## config.mk

```make
export PLATFORM = asap7
export DESIGN_NAME = level_sequencer
export DESIGN_NICKNAME = d
export VERILOG_FILES = /design/src/rtl/level_seq_pkg.sv /design/src/rtl/level_sequencer_sync.sv /design/src/rtl/level_sequencer.sv
export SDC_FILE = /design/constraint.sdc
export NUM_CORES = 1
export LEC_CHECK = 0
export ABC_AREA = 0
export BUFFER_PORTS_ARGS = -buffer_cell BUFx2_ASAP7_75t_R
export CORE_MARGIN = 1
export CORE_UTILIZATION = 30
export CORNER = BC
export CTS_CLUSTER_SIZE = 8
export DETAILED_ROUTE_END_ITERATION = 8
export PLACE_DENSITY_LB_ADDON = 0.05
export SLEW_MARGIN = 10
export SYNTH_ARGS = -nofsm -noshare
export SYNTH_HDL_FRONTEND = slang
export SYNTH_SLANG_ARGS = --single-unit
```

## constraint.sdc

```tcl
# times in ps, capacitances in fF
create_clock -name clk -period 290 [get_ports clk]
set_clock_uncertainty 15 [all_clocks]
set_input_delay 29 -clock clk [delete_from_list [all_inputs] [get_ports clk]]
set_output_delay 29 -clock clk [all_outputs]
set_load 1 [all_outputs]
```

## src/rtl/level_seq_pkg.sv

```systemverilog
// Shared types, default constants and arithmetic helpers for the level sequencer.
package level_seq_pkg;

  typedef enum logic [2:0] {
    IDLE = 3'd0,
    ARM  = 3'd1,
    PLAY = 3'd2,
    EVAL = 3'd3,
    WON  = 3'd4,
    LOST = 3'd5
  } state_e;

  localparam int DEF_NUM_LEVELS     = 3;
  localparam int DEF_MAX_LIVES      = 3;
  localparam int DEF_TIMEOUT_CYCLES = 1024;
  localparam int DEF_LEVEL_POINTS   = 10;
  localparam int DEF_SCORE_W        = 8;

  // Adds two unsigned values and clamps the result at max_val.
  function automatic logic [31:0] sat_add(input logic [31:0] a,
                                          input logic [31:0] b,
                                          input logic [31:0] max_val);
    logic [32:0] sum;
    sum = {1'b0, a} + {1'b0, b};
    if (sum > {1'b0, max_val}) return max_val;
    return sum[31:0];
  endfunction

endpackage

```

## src/rtl/level_sequencer_sync.sv

```systemverilog
// Two-flop synchroniser with a rising-edge pulse for a raw button input.
module sync_edge (
  input  logic clk,
  input  logic rst,
  input  logic async_i,
  output logic pulse_o
);

  logic       meta_q;
  logic       sync_q;
  logic       prev_q;
  logic       armed_q;
  logic [1:0] warm_q;

  // NOTE: sequential state uses non-blocking assignments so every flop samples pre-edge values.
  always_ff @(posedge clk or posedge rst) begin
    if (rst) begin
      meta_q  <= 1'b0;
      sync_q  <= 1'b0;
      prev_q  <= 1'b0;
      armed_q <= 1'b0;
      warm_q  <= 2'b00;
    end else begin
      meta_q <= async_i;
      sync_q <= meta_q;
      prev_q <= sync_q;
      warm_q <= {warm_q[0], 1'b1};
      // A button still held when reset releases must be let go before it can fire.
      if (warm_q[1] && !sync_q) armed_q <= 1'b1;
    end
  end

  assign pulse_o = sync_q & ~prev_q & armed_q;

endmodule

```

## src/rtl/level_sequencer.sv

```systemverilog
// Game controller: steps the player through the level check stages, tracking lives, score and a per-attempt timer.
module level_sequencer
  import level_seq_pkg::*;
#(
  parameter int NUM_LEVELS     = DEF_NUM_LEVELS,
  parameter int MAX_LIVES      = DEF_MAX_LIVES,
  parameter int TIMEOUT_CYCLES = DEF_TIMEOUT_CYCLES,
  parameter int LEVEL_POINTS   = DEF_LEVEL_POINTS,
  parameter int SCORE_W        = DEF_SCORE_W
) (
  input  logic                              clk,
  input  logic                              rst,
  input  logic                              start,
  input  logic                              check,
  input  logic [NUM_LEVELS-1:0]             level_passed,
  output logic                              lfsr_rst,
  output logic [NUM_LEVELS-1:0]             level_sel,
  output logic [$clog2(NUM_LEVELS)-1:0]     cur_level,
  output logic [1:0]                        lives,
  output logic [SCORE_W-1:0]                score,
  output logic [$clog2(TIMEOUT_CYCLES)-1:0] timer,
  output logic                              busy,
  output logic                              game_won,
  output logic                              game_over
);

  localparam int          LW        = $clog2(NUM_LEVELS);
  localparam int          TW        = $clog2(TIMEOUT_CYCLES);
  localparam logic [31:0] SCORE_MAX = (32'd1 << SCORE_W) - 32'd1;

  logic start_pulse;
  logic check_pulse;

  sync_edge u_sync_start (
    .clk     (clk),
    .rst     (rst),
    .async_i (start),
    .pulse_o (start_pulse)
  );

  sync_edge u_sync_check (
    .clk     (clk),
    .rst     (rst),
    .async_i (check),
    .pulse_o (check_pulse)
  );

  state_e             state_q, state_d;
  logic [LW-1:0]      cur_level_q, cur_level_d;
  logic [1:0]         lives_q, lives_d;
  logic [SCORE_W-1:0] score_q, score_d;
  logic [TW-1:0]      timer_q, timer_d;
  logic               attempt_fail;
  logic [31:0]        level_pts;

  always_ff @(posedge clk or posedge rst) begin
    if (rst) begin
      state_q     <= IDLE;
      cur_level_q <= '0;
      lives_q     <= '0;
      score_q     <= '0;
      timer_q     <= '0;
    end else begin
      state_q     <= state_d;
      cur_level_q <= cur_level_d;
      lives_q     <= lives_d;
      score_q     <= score_d;
      timer_q     <= timer_d;
    end
  end

  // NOTE: every signal driven here gets a default first, so no path leaves a latch behind.
  always_comb begin
    state_d      = state_q;
    cur_level_d  = cur_level_q;
    lives_d      = lives_q;
    score_d      = score_q;
    timer_d      = timer_q;
    attempt_fail = 1'b0;
    level_pts    = 32'(LEVEL_POINTS) * (32'(cur_level_q) + 32'd1);

    unique case (state_q)
      IDLE, WON, LOST: begin
        if (start_pulse) begin
          state_d     = ARM;
          cur_level_d = '0;
          lives_d     = 2'(MAX_LIVES);
          score_d     = '0;
        end
      end
      ARM: begin
        timer_d = TW'(TIMEOUT_CYCLES - 1);
        state_d = PLAY;
      end
      PLAY: begin
        if (timer_q != '0) timer_d = timer_q - 1'b1;
        // A submit arriving on the last cycle still wins over the timeout.
        if (check_pulse)          state_d      = EVAL;
        else if (timer_q == '0)   attempt_fail = 1'b1;
      end
      EVAL: begin
        if (level_passed[cur_level_q]) begin
          score_d = SCORE_W'(sat_add(32'(score_q), level_pts, SCORE_MAX));
          if (cur_level_q == LW'(NUM_LEVELS - 1)) begin
            state_d = WON;
          end else begin
            cur_level_d = cur_level_q + 1'b1;
            state_d     = ARM;
          end
        end else begin
          attempt_fail = 1'b1;
        end
      end
      default: state_d = IDLE;
    endcase

    if (attempt_fail) begin
      if (lives_q <= 2'd1) begin
        lives_d = '0;
        state_d = LOST;
      end else begin
        lives_d = lives_q - 1'b1;
        state_d = ARM;
      end
    end
  end

  assign busy      = (state_q == ARM) || (state_q == PLAY) || (state_q == EVAL);
  assign lfsr_rst  = (state_q == IDLE);
  assign game_won  = (state_q == WON);
  assign game_over = (state_q == LOST);
  assign level_sel = busy ? (NUM_LEVELS'(1) << cur_level_q) : '0;
  assign cur_level = cur_level_q;
  assign lives     = lives_q;
  assign score     = score_q;
  assign timer     = timer_q;

endmodule

```

==> results of run 1 <==
==> flip-flops by register name, summed over array words and instances, names as in the netlist <==
register / cells
cur_level: 2
lives: 2
score: 8
state_q: 3
timer: 10
u_sync_check.armed_q: 1
u_sync_check.meta_q: 1
u_sync_check.prev_q: 1
u_sync_check.sync_q: 1
u_sync_check.warm_q: 2
u_sync_start.armed_q: 1
u_sync_start.meta_q: 1
u_sync_start.prev_q: 1
u_sync_start.sync_q: 1
==> worst max-delay path: stages (launching register included) <==
cell	delay (ps)
DFFASRHQNx1	62
INVx2	12
NAND2x1	15
NAND2x1	19
FAx1	31
OA21x2	26
OR3x1	19
OA211x2	27
AOI211x1	11
OA21x2	18
==> worst max-delay path by stage <==
stage	to	start
floorplan	score[7]$_DFFE_PP0P_	cur_level[0]$_DFFE_PP0P_
global placement	score[7]$_DFFE_PP0P_	cur_level[0]$_DFFE_PP0P_
detailed placement	score[7]$_DFFE_PP0P_	cur_level[0]$_DFFE_PP0P_
CTS	score[7]$_DFFE_PP0P_	cur_level[0]$_DFFE_PP0P_
global route	score[7]$_DFFE_PP0P_	cur_level[0]$_DFFE_PP0P_
finish	score[7]$_DFFE_PP0P_	cur_level[0]$_DFFE_PP0P_
==> cells by family (layout without fill, tap and decap cells) <==
family | after synthesis | in the layout | share of synthesized area (%)
compound gates | 65 | 65 | 23.2
xor+xnor | 6 | 6 | 3.01
fa+ha+maj | 1 | 1 | 0.638
buf+inv | 50 | 95 | 9.57
flops | 35 | 35 | 41.5
other cells | 1 | 36 | 0.137
simple gates | 75 | 75 | 21.9
==> metal layers <==
metal  up-vias  global-route usage, %  routed length (um)
M3          99                   11.3                 337
M6           0                      0                   0
M4          26                   1.72                  37
M7           -                      0                   0
M5           0                   1.91                  27
M1         914                      -                   -
M2        1319                   12.4                 278
==> area by class of cell <==
cell class | count | area, um^2
Tie cell | 36 | 1.57
Multi-Input combinational cell | 147 | 15.6
Inverter | 36 | 1.65
Clock inverter | 3 | 0.233
Tap cell | 74 | 2.16
Timing Repair Buffer | 51 | 3.85
Sequential cell | 35 | 13.3
Fill cell | 580 | 63.8
Clock buffer | 5 | 0.365
==> metrics by stage <==
step,utilization [%],power (mW),instances
2_1_floorplan,-,0.724,268
3_3_place_gp,36.7,0.795,372
3_5_place_dp,36.7,0.794,372
4_1_cts,37.8,0.894,387
5_1_grt,37.8,0.928,387
6_report,37.8,0.884,387
==> repair_timing <==
item,in CTS,in global routing
hold endpoints to repair,18,0
setup endpoints to repair,0,0
hold buffers,7,0
==> placed cells by master, fill, tap and decap left out, drive strengths merged <==
| master | n |
|---|---|
| OR2 | 4 |
| OR4 | 2 |
| OAI22 | 2 |
| AO32 | 2 |
| OAI21 | 4 |
| AND4 | 5 |
| AO22 | 2 |
| OA21 | 11 |
| AND2 | 12 |
| BUF | 56 |
| AND3 | 18 |
| AOI211 | 2 |
| OA211 | 3 |
| TIEHI | 36 |
| OR3 | 12 |
| AND5 | 2 |
| NOR2 | 7 |
| OA22 | 1 |
| AO221 | 7 |
| XNOR2 | 4 |
| NAND2 | 13 |
| DFFASRHQN | 35 |
| INV | 39 |
| AOI21 | 6 |
| AO21 | 21 |
| XOR2 | 2 |
| AOI22 | 4 |
| FA | 1 |
==> power by group <==
group | internal, mW | switching (mW) | total, mW
clock network | 0.0295 | 0.0690 | 0.0986
logic | 0.252 | 0.270 | 0.522
registers | 0.200 | 0.0637 | 0.263
total | 0.481 | 0.403 | 0.884
==> flow_metrics.env, run 1 <==
export IMPL_initial_core_util_pct=31.2
export IMPL_rrSetupSlack_ps=22
export IMPL_drt_first_pass_iters=4
export IMPL_cts_sinks=35
export IMPL_hold_violations=0
export IMPL_synth_flop_cell="DFFASRHQNx1"
export IMPL_core_area_um2=102
export IMPL_ys_warnings_count=1
export IMPL_clk_path_buf_depth=2
export IMPL_worst_setup_hold_path_clk_slew_ps=28
export IMPL_synth_seq_cells=35
export IMPL_synth_area_leader_cell="DFFASRHQNx1"
export IMPL_fmaxAchievable_ghz=3.73
export IMPL_grt_pass1_vias=2205
export IMPL_routabilityCongestion=0.522
export IMPL_synthArstFlopShare_pct=100
export IMPL_cp_end_kind="flip-flop"
export IMPL_r2r_cells=9
export IMPL_hold_path_depth=4
export IMPL_cellPowerDensity_nw_per_um2=22800
export IMPL_worstPathRequired_ps=303
export IMPL_holdPathEnd="u_sync_check.meta_q$_DFF_PP0_"
export IMPL_drt_iter0_drc=44
export IMPL_rr_endpoint="score[7]$_DFFE_PP0P_"
export IMPL_fin_crit_sh_pct=92.4
export IMPL_drtAntennaViolNets=0
export IMPL_yosys_top_cells_area="DFFASRHQNx1 41%, AO21x1 5.7%, AND3x1 4.9%"
export IMPL_cts_made_buffers=5
export IMPL_hp_class="in -> reg"
export IMPL_p_leak_nw=20.8
export IMPL_final_area_um2=38.7
export IMPL_syn_instance_count=233
export IMPL_grt_max_degree=20
export IMPL_pre_cts_ws_ps=25.7
export IMPL_syn_avg_cell_area_um2=0.137
export IMPL_crit_type="reg -> reg"
export IMPL_clock_latency_ps=40
export IMPL_fp_row_count=37
export IMPL_fp_dieH_um=12.3
export IMPL_vias=2358
export IMPL_yosysMostFrequentCell="DFFASRHQNx1"
export IMPL_numPortBuffers=35
export IMPL_finalSetupViolCount=0
export IMPL_overflow=0
export IMPL_crit_fanout=7
export IMPL_io_pins=36
export IMPL_finalMaxSlewViolations=0
export IMPL_tritoncts="built"
export IMPL_max_vdd_ir_drop_v=0.00488
export IMPL_cts_resized_gates=0
export IMPL_cap_viol_max_count=0
export IMPL_diodes=0
export IMPL_reg2reg_from="cur_level[0]$_DFFE_PP0P_"
export IMPL_dp_hpwl_um=508
export IMPL_cp_start_kind="flip-flop"
export IMPL_rsz0062_at_grt="false"
export IMPL_min_from="check"
export IMPL_die_area_um2=152
export IMPL_status="finished, final reports clean"
export IMPL_yosysSeqAreaShare_pct=41.5
export IMPL_slew_headroom_pct=64.2
export IMPL_syn_area_um2=32.0
export IMPL_ys_types=36
export IMPL_area_delta_synth_final_pct=21.0
export IMPL_nets=320
export IMPL_viasPerCell=6.09
export IMPL_ys_top_cells_by_count="35 x DFFASRHQNx1, 31 x INVx1, 21 x AO21x1"
export IMPL_htree_levels=2
export IMPL_drive_gt1_share_pct=35.8
export IMPL_finalWorstSetupSlack_ps=22.0
export IMPL_die_w_um=12.3
export IMPL_cts_root_buf="BUFx2"
export IMPL_routed_wl_um=680
export IMPL_drc_errors=0
export IMPL_grt_pass1_wl_um=1070
export IMPL_yosysTopAreaCellShare_pct=41.5
export IMPL_tns_ps=0
export IMPL_fin_crit_ps=268
export IMPL_wl_per_cell_um=1.76
export IMPL_place_area_um2=37.6
export IMPL_post_cts_setup_buffers=0
export IMPL_timing_hold_ws_ps=5.73
export IMPL_gr_usage_all_layers_pct=5.59
export IMPL_worst_ep_arrival_time_ps=281
export IMPL_worstMarginPinSlew_ps=115
Power figures use the tool's default switching activity.
==> run 2, diff against run 1 <==
--- a/config.mk
+++ b/config.mk
@@ -7,7 +7,7 @@
 export LEC_CHECK = 0
 export ABC_AREA = 0
 export BUFFER_PORTS_ARGS = -buffer_cell BUFx2_ASAP7_75t_R
-export CORE_MARGIN = 1
+export CORE_MARGIN = 2
 export CORE_UTILIZATION = 30
 export CORNER = BC
 export CTS_CLUSTER_SIZE = 8
==> constraint.sdc (replaced) <==
# times in ps, capacitances in fF
create_clock -name clk -period 280 [get_ports clk]
set_clock_uncertainty 15 [all_clocks]
set_input_delay 28 -clock clk [delete_from_list [all_inputs] [get_ports clk]]
set_output_delay 28 -clock clk [all_outputs]
set_load 1 [all_outputs]
==> run 2 against run 1 <==
Net effect: register-to-register slack got worse by 6 ps; sequential share of layout area did not move; non-clock buffer count did not move; clock power rose by 5%; maximum frequency rose by 1.5%; final area did not move; largest cell class unchanged.
==> flow_metrics.env, run 2 (synthesized netlist as in run 1, its figures left out) <==
export IMPL_cp_end_kind="flip-flop"
export IMPL_routed_wl_um=717
export IMPL_clk_path_buf_depth=2
export IMPL_grt_pass1_wl_um=1150
export IMPL_fin_crit_ps=264
export IMPL_cts_sinks=35
export IMPL_clock_latency_ps=39
export IMPL_drt_iter0_drc=73
export IMPL_io_pins=36
export IMPL_hold_violations=0
export IMPL_fmaxAchievable_ghz=3.79
export IMPL_numPortBuffers=35
export IMPL_reg2reg_from="cur_level[1]$_DFFE_PP0P_"
export IMPL_p_switching_mw=0.421
export IMPL_vias=2339
export IMPL_drc_errors=0
export IMPL_dp_cells=372
export IMPL_fp_row_count=37
export IMPL_tns_ps=0
export IMPL_dp_hpwl_um=540
export IMPL_cts_made_buffers=5
export IMPL_fillers=563
export IMPL_multi_input_area_um2=15.6
export IMPL_rrSetupSlack_ps=16
export IMPL_comb_power_share_pct=60.4
export IMPL_rsz0062_at_grt="false"
export IMPL_post_cts_setup_buffers=0
export IMPL_worstPathRequired_ps=293
export IMPL_finalSetupViolCount=0
export IMPL_grt_max_degree=21
export IMPL_mostFrequentLayoutCell="BUFx2"
export IMPL_tritoncts="built"
export IMPL_drt_first_pass_iters=4
export IMPL_hp_class="in -> async"
export IMPL_cp_start_kind="flip-flop"
export IMPL_htree_levels=2
export IMPL_seqCellArea_um2=13.3
export IMPL_p_total_mw=0.920
export IMPL_routabilityCongestion=0.529
export IMPL_core_area_um2=102
export IMPL_worst_ep_arrival_time_ps=277
export IMPL_r2r_cells=9
export IMPL_drtAntennaViolNets=0
export IMPL_die_w_um=14.3
export IMPL_timing_hold_ws_ps=5.18
export IMPL_worstMarginPinSlew_ps=107
export IMPL_crit_type="reg -> reg"
export IMPL_cts_root_buf="BUFx2"
export IMPL_path_cells="INVx2 > NAND2x1 > NAND2x1 > FAx1 > OA21x2 > OR3x1 > OA211x2 > AOI211x1 > OA21x2"
export IMPL_crit_fanout=5
export IMPL_stdcell_count=387
export IMPL_slew_headroom_pct=66.6
export IMPL_finalMaxSlewViolations=0
export IMPL_cp_slowest_cell="DFFASRHQNx1"
export IMPL_cap_viol_max_count=0
export IMPL_p_leak_nw=20.8
export IMPL_grt_pass1_vias=2216
export IMPL_overflow=0
export IMPL_seq_power_share_pct=28.4
export IMPL_final_cell_mix="47 x BUFx2, 36 x TIEHIx1, 35 x DFFASRHQNx1"
export IMPL_p_sw_share_pct=45.8
export IMPL_largest_reg_flops=10
export IMPL_diodes=0
export IMPL_intPower_mw=0.499
export IMPL_cts_resized_gates=0
export IMPL_wl_per_cell_um=1.85
export IMPL_holdBufCountCts=7
export IMPL_rr_endpoint="score[7]$_DFFE_PP0P_"
export IMPL_fp_dieH_um=14.3
export IMPL_max_vdd_ir_drop_v=0.00542
export IMPL_gr_usage_all_layers_pct=4.28
export IMPL_initial_core_util_pct=31.2
export IMPL_area_delta_synth_final_pct=21.0
export IMPL_drive_gt1_share_pct=35.8
export IMPL_worst_setup_hold_path_clk_slew_ps=28
export IMPL_cellPowerDensity_nw_per_um2=23800
export IMPL_fin_crit_sh_pct=94.3
export IMPL_p_clk_share_pct=11.3
export IMPL_nets=320
export IMPL_die_area_um2=205
export IMPL_viasPerCell=6.04
export IMPL_status="finished, final reports clean"
export IMPL_max_stage_delay_ps=60
==> run 2: cell counts in the layout (fill, tap and decap cells not counted) <==
Identical to the previous run, type by type.
==> run 2: layout make-up <==
type                    instances  share of cell area (%)
multi-input cells             147                    40.3
repair buffers                 51                    9.94
tie cells                      36                    4.07
well taps                      74                    5.57
clock inverters                 3                   0.603
inverters                      36                    4.26
clock buffers                   5                   0.942
flip-flops and latches         35                    34.3
==> run 2: worst max-delay path by stage <==
stage,startpoint,end
after floorplan,cur_level[0]$_DFFE_PP0P_,score[7]$_DFFE_PP0P_
after global placement,cur_level[1]$_DFFE_PP0P_,score[7]$_DFFE_PP0P_
after detailed placement,cur_level[1]$_DFFE_PP0P_,score[7]$_DFFE_PP0P_
after CTS,cur_level[1]$_DFFE_PP0P_,score[7]$_DFFE_PP0P_
after global routing,cur_level[1]$_DFFE_PP0P_,score[7]$_DFFE_PP0P_
final,cur_level[1]$_DFFE_PP0P_,score[7]$_DFFE_PP0P_
==> run 2: power groups by stage <==
stage / combinational, mW / sequential, mW / clock, mW
floorplan: 0.512 / 0.237 / 0
global placement: 0.561 / 0.267 / 0
detailed placement: 0.560 / 0.266 / 0
CTS: 0.564 / 0.261 / 0.108
global route: 0.589 / 0.266 / 0.113
finish: 0.555 / 0.261 / 0.104
==> run 2: critical path, delay by kind of cell (launching register included) <==
kind                       cells  cell delay, ps
and+or+nand+nor                3              53
buffers and inverters          1              12
AOI/OAI and AO/OA              4              82
DFF                            1              60
adders and majority gates      1              31
==> run 2: per-stage QoR <==
| step | util, % | area, um^2 | setup WS (ps) |
|---|---|---|---|
| after floorplan | - | 33.5 | 11.5 |
| after global placement | 36.7 | 37.6 | 23.0 |
| after detailed placement | 36.7 | 37.6 | 19.6 |
| after CTS | 37.8 | 38.7 | 14.7 |
| after global routing | 37.8 | 38.7 | 5.55 |
| final | 37.8 | 38.7 | 16.0 |
==> run 2: layer usage <==
layer / up-vias / wire (um) / track usage (%)
M7: - / 0 / 0
M6: 0 / 0 / 0
M5: 0 / 23 / 1.28
M4: 26 / 37 / 1.50
M3: 70 / 365 / 8.70
M2: 1329 / 290 / 9.31
M1: 914 / - / -
==> run 3, diff against run 2 <==
--- a/config.mk
+++ b/config.mk
@@ -10,8 +10,10 @@
 export CORE_MARGIN = 2
 export CORE_UTILIZATION = 30
 export CORNER = BC
+export CTS_CLUSTER_DIAMETER = 8
 export CTS_CLUSTER_SIZE = 8
 export DETAILED_ROUTE_END_ITERATION = 8
+export MAX_ROUTING_LAYER = M5
 export PLACE_DENSITY_LB_ADDON = 0.05
 export SLEW_MARGIN = 10
 export SYNTH_ARGS = -nofsm -noshare
==> run 3 against run 2 <==
Net effect: combinational power is essentially flat; clock power is essentially flat; power grew 0.17%; sequential share of layout area is the same; utilization is the same; final area is the same; sequential power is essentially flat; flip-flop and latch count is the same; critical endpoint unchanged; critical path depth is the same.
==> flow_metrics.env, run 3 (synthesized netlist as in run 1, its figures left out) <==
export IMPL_status="finished, final reports clean"
export IMPL_cts_made_buffers=5
export IMPL_p_leak_nw=20.8
export IMPL_drt_iter0_drc=55
export IMPL_r2r_cells=9
export IMPL_timing_hold_ws_ps=4.55
export IMPL_grt_max_degree=21
export IMPL_clk_path_buf_depth=2
export IMPL_cts_resized_gates=0
export IMPL_cp_end_kind="flip-flop"
export IMPL_slew_headroom_pct=67.0
export IMPL_cts_root_buf="BUFx2"
export IMPL_gr_usage_all_layers_pct=5.59
export IMPL_largest_reg_flops=10
export IMPL_diodes=0
export IMPL_viasPerCell=6.08
export IMPL_tritoncts="built"
export IMPL_stdcell_count=387
export IMPL_fillers=563
export IMPL_critical_path_buf_inv_count=1
export IMPL_fin_crit_sh_pct=94.4
export IMPL_routabilityCongestion=0.577
export IMPL_dp_cells=372
export IMPL_core_area_um2=102
export IMPL_max_vdd_ir_drop_v=0.00576
export IMPL_dp_hpwl_um=537
export IMPL_crit_fanout=5
export IMPL_fp_row_count=37
export IMPL_seqCellArea_um2=13.3
export IMPL_nets=320
export IMPL_hp_class="in -> async"
export IMPL_final_area_um2=38.7
export IMPL_finalMaxSlewViolations=0
export IMPL_path_cells="INVx2 > NAND2x1 > NAND2x1 > FAx1 > OA21x2 > OR3x1 > OA211x2 > AOI211x1 > OA21x2"
export IMPL_grt_pass1_vias=2182
export IMPL_cp_top_family="compound AO/OA/AOI/OAI gates"
export IMPL_post_cts_setup_buffers=0
export IMPL_tns_ps=0
export IMPL_fmaxAchievable_ghz=3.78
export IMPL_drtAntennaViolNets=0
export IMPL_area_delta_synth_final_pct=21.0
export IMPL_numPortBuffers=35
export IMPL_mostFrequentLayoutCell="BUFx2"
export IMPL_finalSetupViolCount=0
export IMPL_drt_first_pass_iters=4
export IMPL_initial_core_util_pct=31.2
export IMPL_io_pins=36
export IMPL_worst_ep_arrival_time_ps=278
export IMPL_htree_levels=2
export IMPL_worst_setup_hold_path_clk_slew_ps=29
export IMPL_drive_gt1_share_pct=35.8
export IMPL_cp_start_kind="flip-flop"
export IMPL_holdBufCountCts=7
export IMPL_die_w_um=14.3
export IMPL_wl_per_cell_um=1.87
export IMPL_fin_crit_ps=264
export IMPL_rsz0062_at_grt="false"
export IMPL_p_total_mw=0.922
export IMPL_hold_violations=0
export IMPL_fp_dieH_um=14.3
export IMPL_worstPathRequired_ps=293
export IMPL_vias=2352
export IMPL_worstMarginPinSlew_ps=106
export IMPL_overflow=0
export IMPL_multi_input_area_um2=15.6
export IMPL_cellPowerDensity_nw_per_um2=23800
export IMPL_cp_slowest_cell="DFFASRHQNx1"
export IMPL_final_cell_mix="47 x BUFx2, 36 x TIEHIx1, 35 x DFFASRHQNx1"
export IMPL_crit_type="reg -> reg"
export IMPL_grt_pass1_wl_um=1140
export IMPL_routed_wl_um=724
export IMPL_clock_latency_ps=40
export IMPL_die_area_um2=205
export IMPL_cap_viol_max_count=0
export IMPL_max_stage_delay_ps=59
export IMPL_cts_sinks=35
export IMPL_place_area_um2=37.6
export IMPL_drc_errors=0
export IMPL_path_depth=9
run 3: metal layers:
layer / vias to the layer above / global-route usage, % / wire length (um)
M1: 914 / - / -
M3: 86 / 8.64 / 364
M4: 27 / 1.50 / 41
M2: 1325 / 9.36 / 293
M6: 0 / - / 0
M5: 0 / 1.34 / 25
M7: - / - / 0
run 3: final cells by class:
class                      instances  area share, %
clock buffer                       5          0.942
clock inverter                     3          0.603
inverter                          36           4.26
multi-input combinational        147           40.3
sequential                        35           34.3
tap                               74           5.57
tie                               36           4.07
timing repair buffer              51           9.94
run 3: power by group:
group | leakage (nW) | internal (mW) | switching, mW | total (mW)
clock network | 0.381 | 0.0307 | 0.0737 | 0.104
logic | 16.3 | 0.262 | 0.295 | 0.556
registers | 4.12 | 0.207 | 0.0543 | 0.261
total | 20.8 | 0.499 | 0.423 | 0.922
run 3: worst min-delay path: cells and delay by family:
kind | cells | cell delay [ps]
buf+inv | 3 | 62
run 3: worst paths after layout:
| kind | startpoint | end | slack, ps |
|---|---|---|---|
| max | cur_level[1]$_DFFE_PP0P_ | score[7]$_DFFE_PP0P_ | 16 |
| min | rst | timer[8]$_DFFE_PP0P_ | 5 |
| max reg2reg | cur_level[1]$_DFFE_PP0P_ | score[7]$_DFFE_PP0P_ | 16 |
| min reg2reg | u_sync_start.meta_q$_DFF_PP0_ | u_sync_start.sync_q$_DFF_PP0_ | 16 |
| max in group asynchronous | rst | cur_level[0]$_DFFE_PP0P_ | 179 |
| min in group clk | check | u_sync_check.meta_q$_DFF_PP0_ | 5 |
run 3: metrics by stage:
step / worst slack [ps] / util (%)
2_1_floorplan: 11.5 / -
3_3_place_gp: 22.9 / 36.7
3_5_place_dp: 19.7 / 36.7
4_1_cts: 14.8 / 37.8
5_1_grt: 6.34 / 37.8
6_report: 15.6 / 37.8
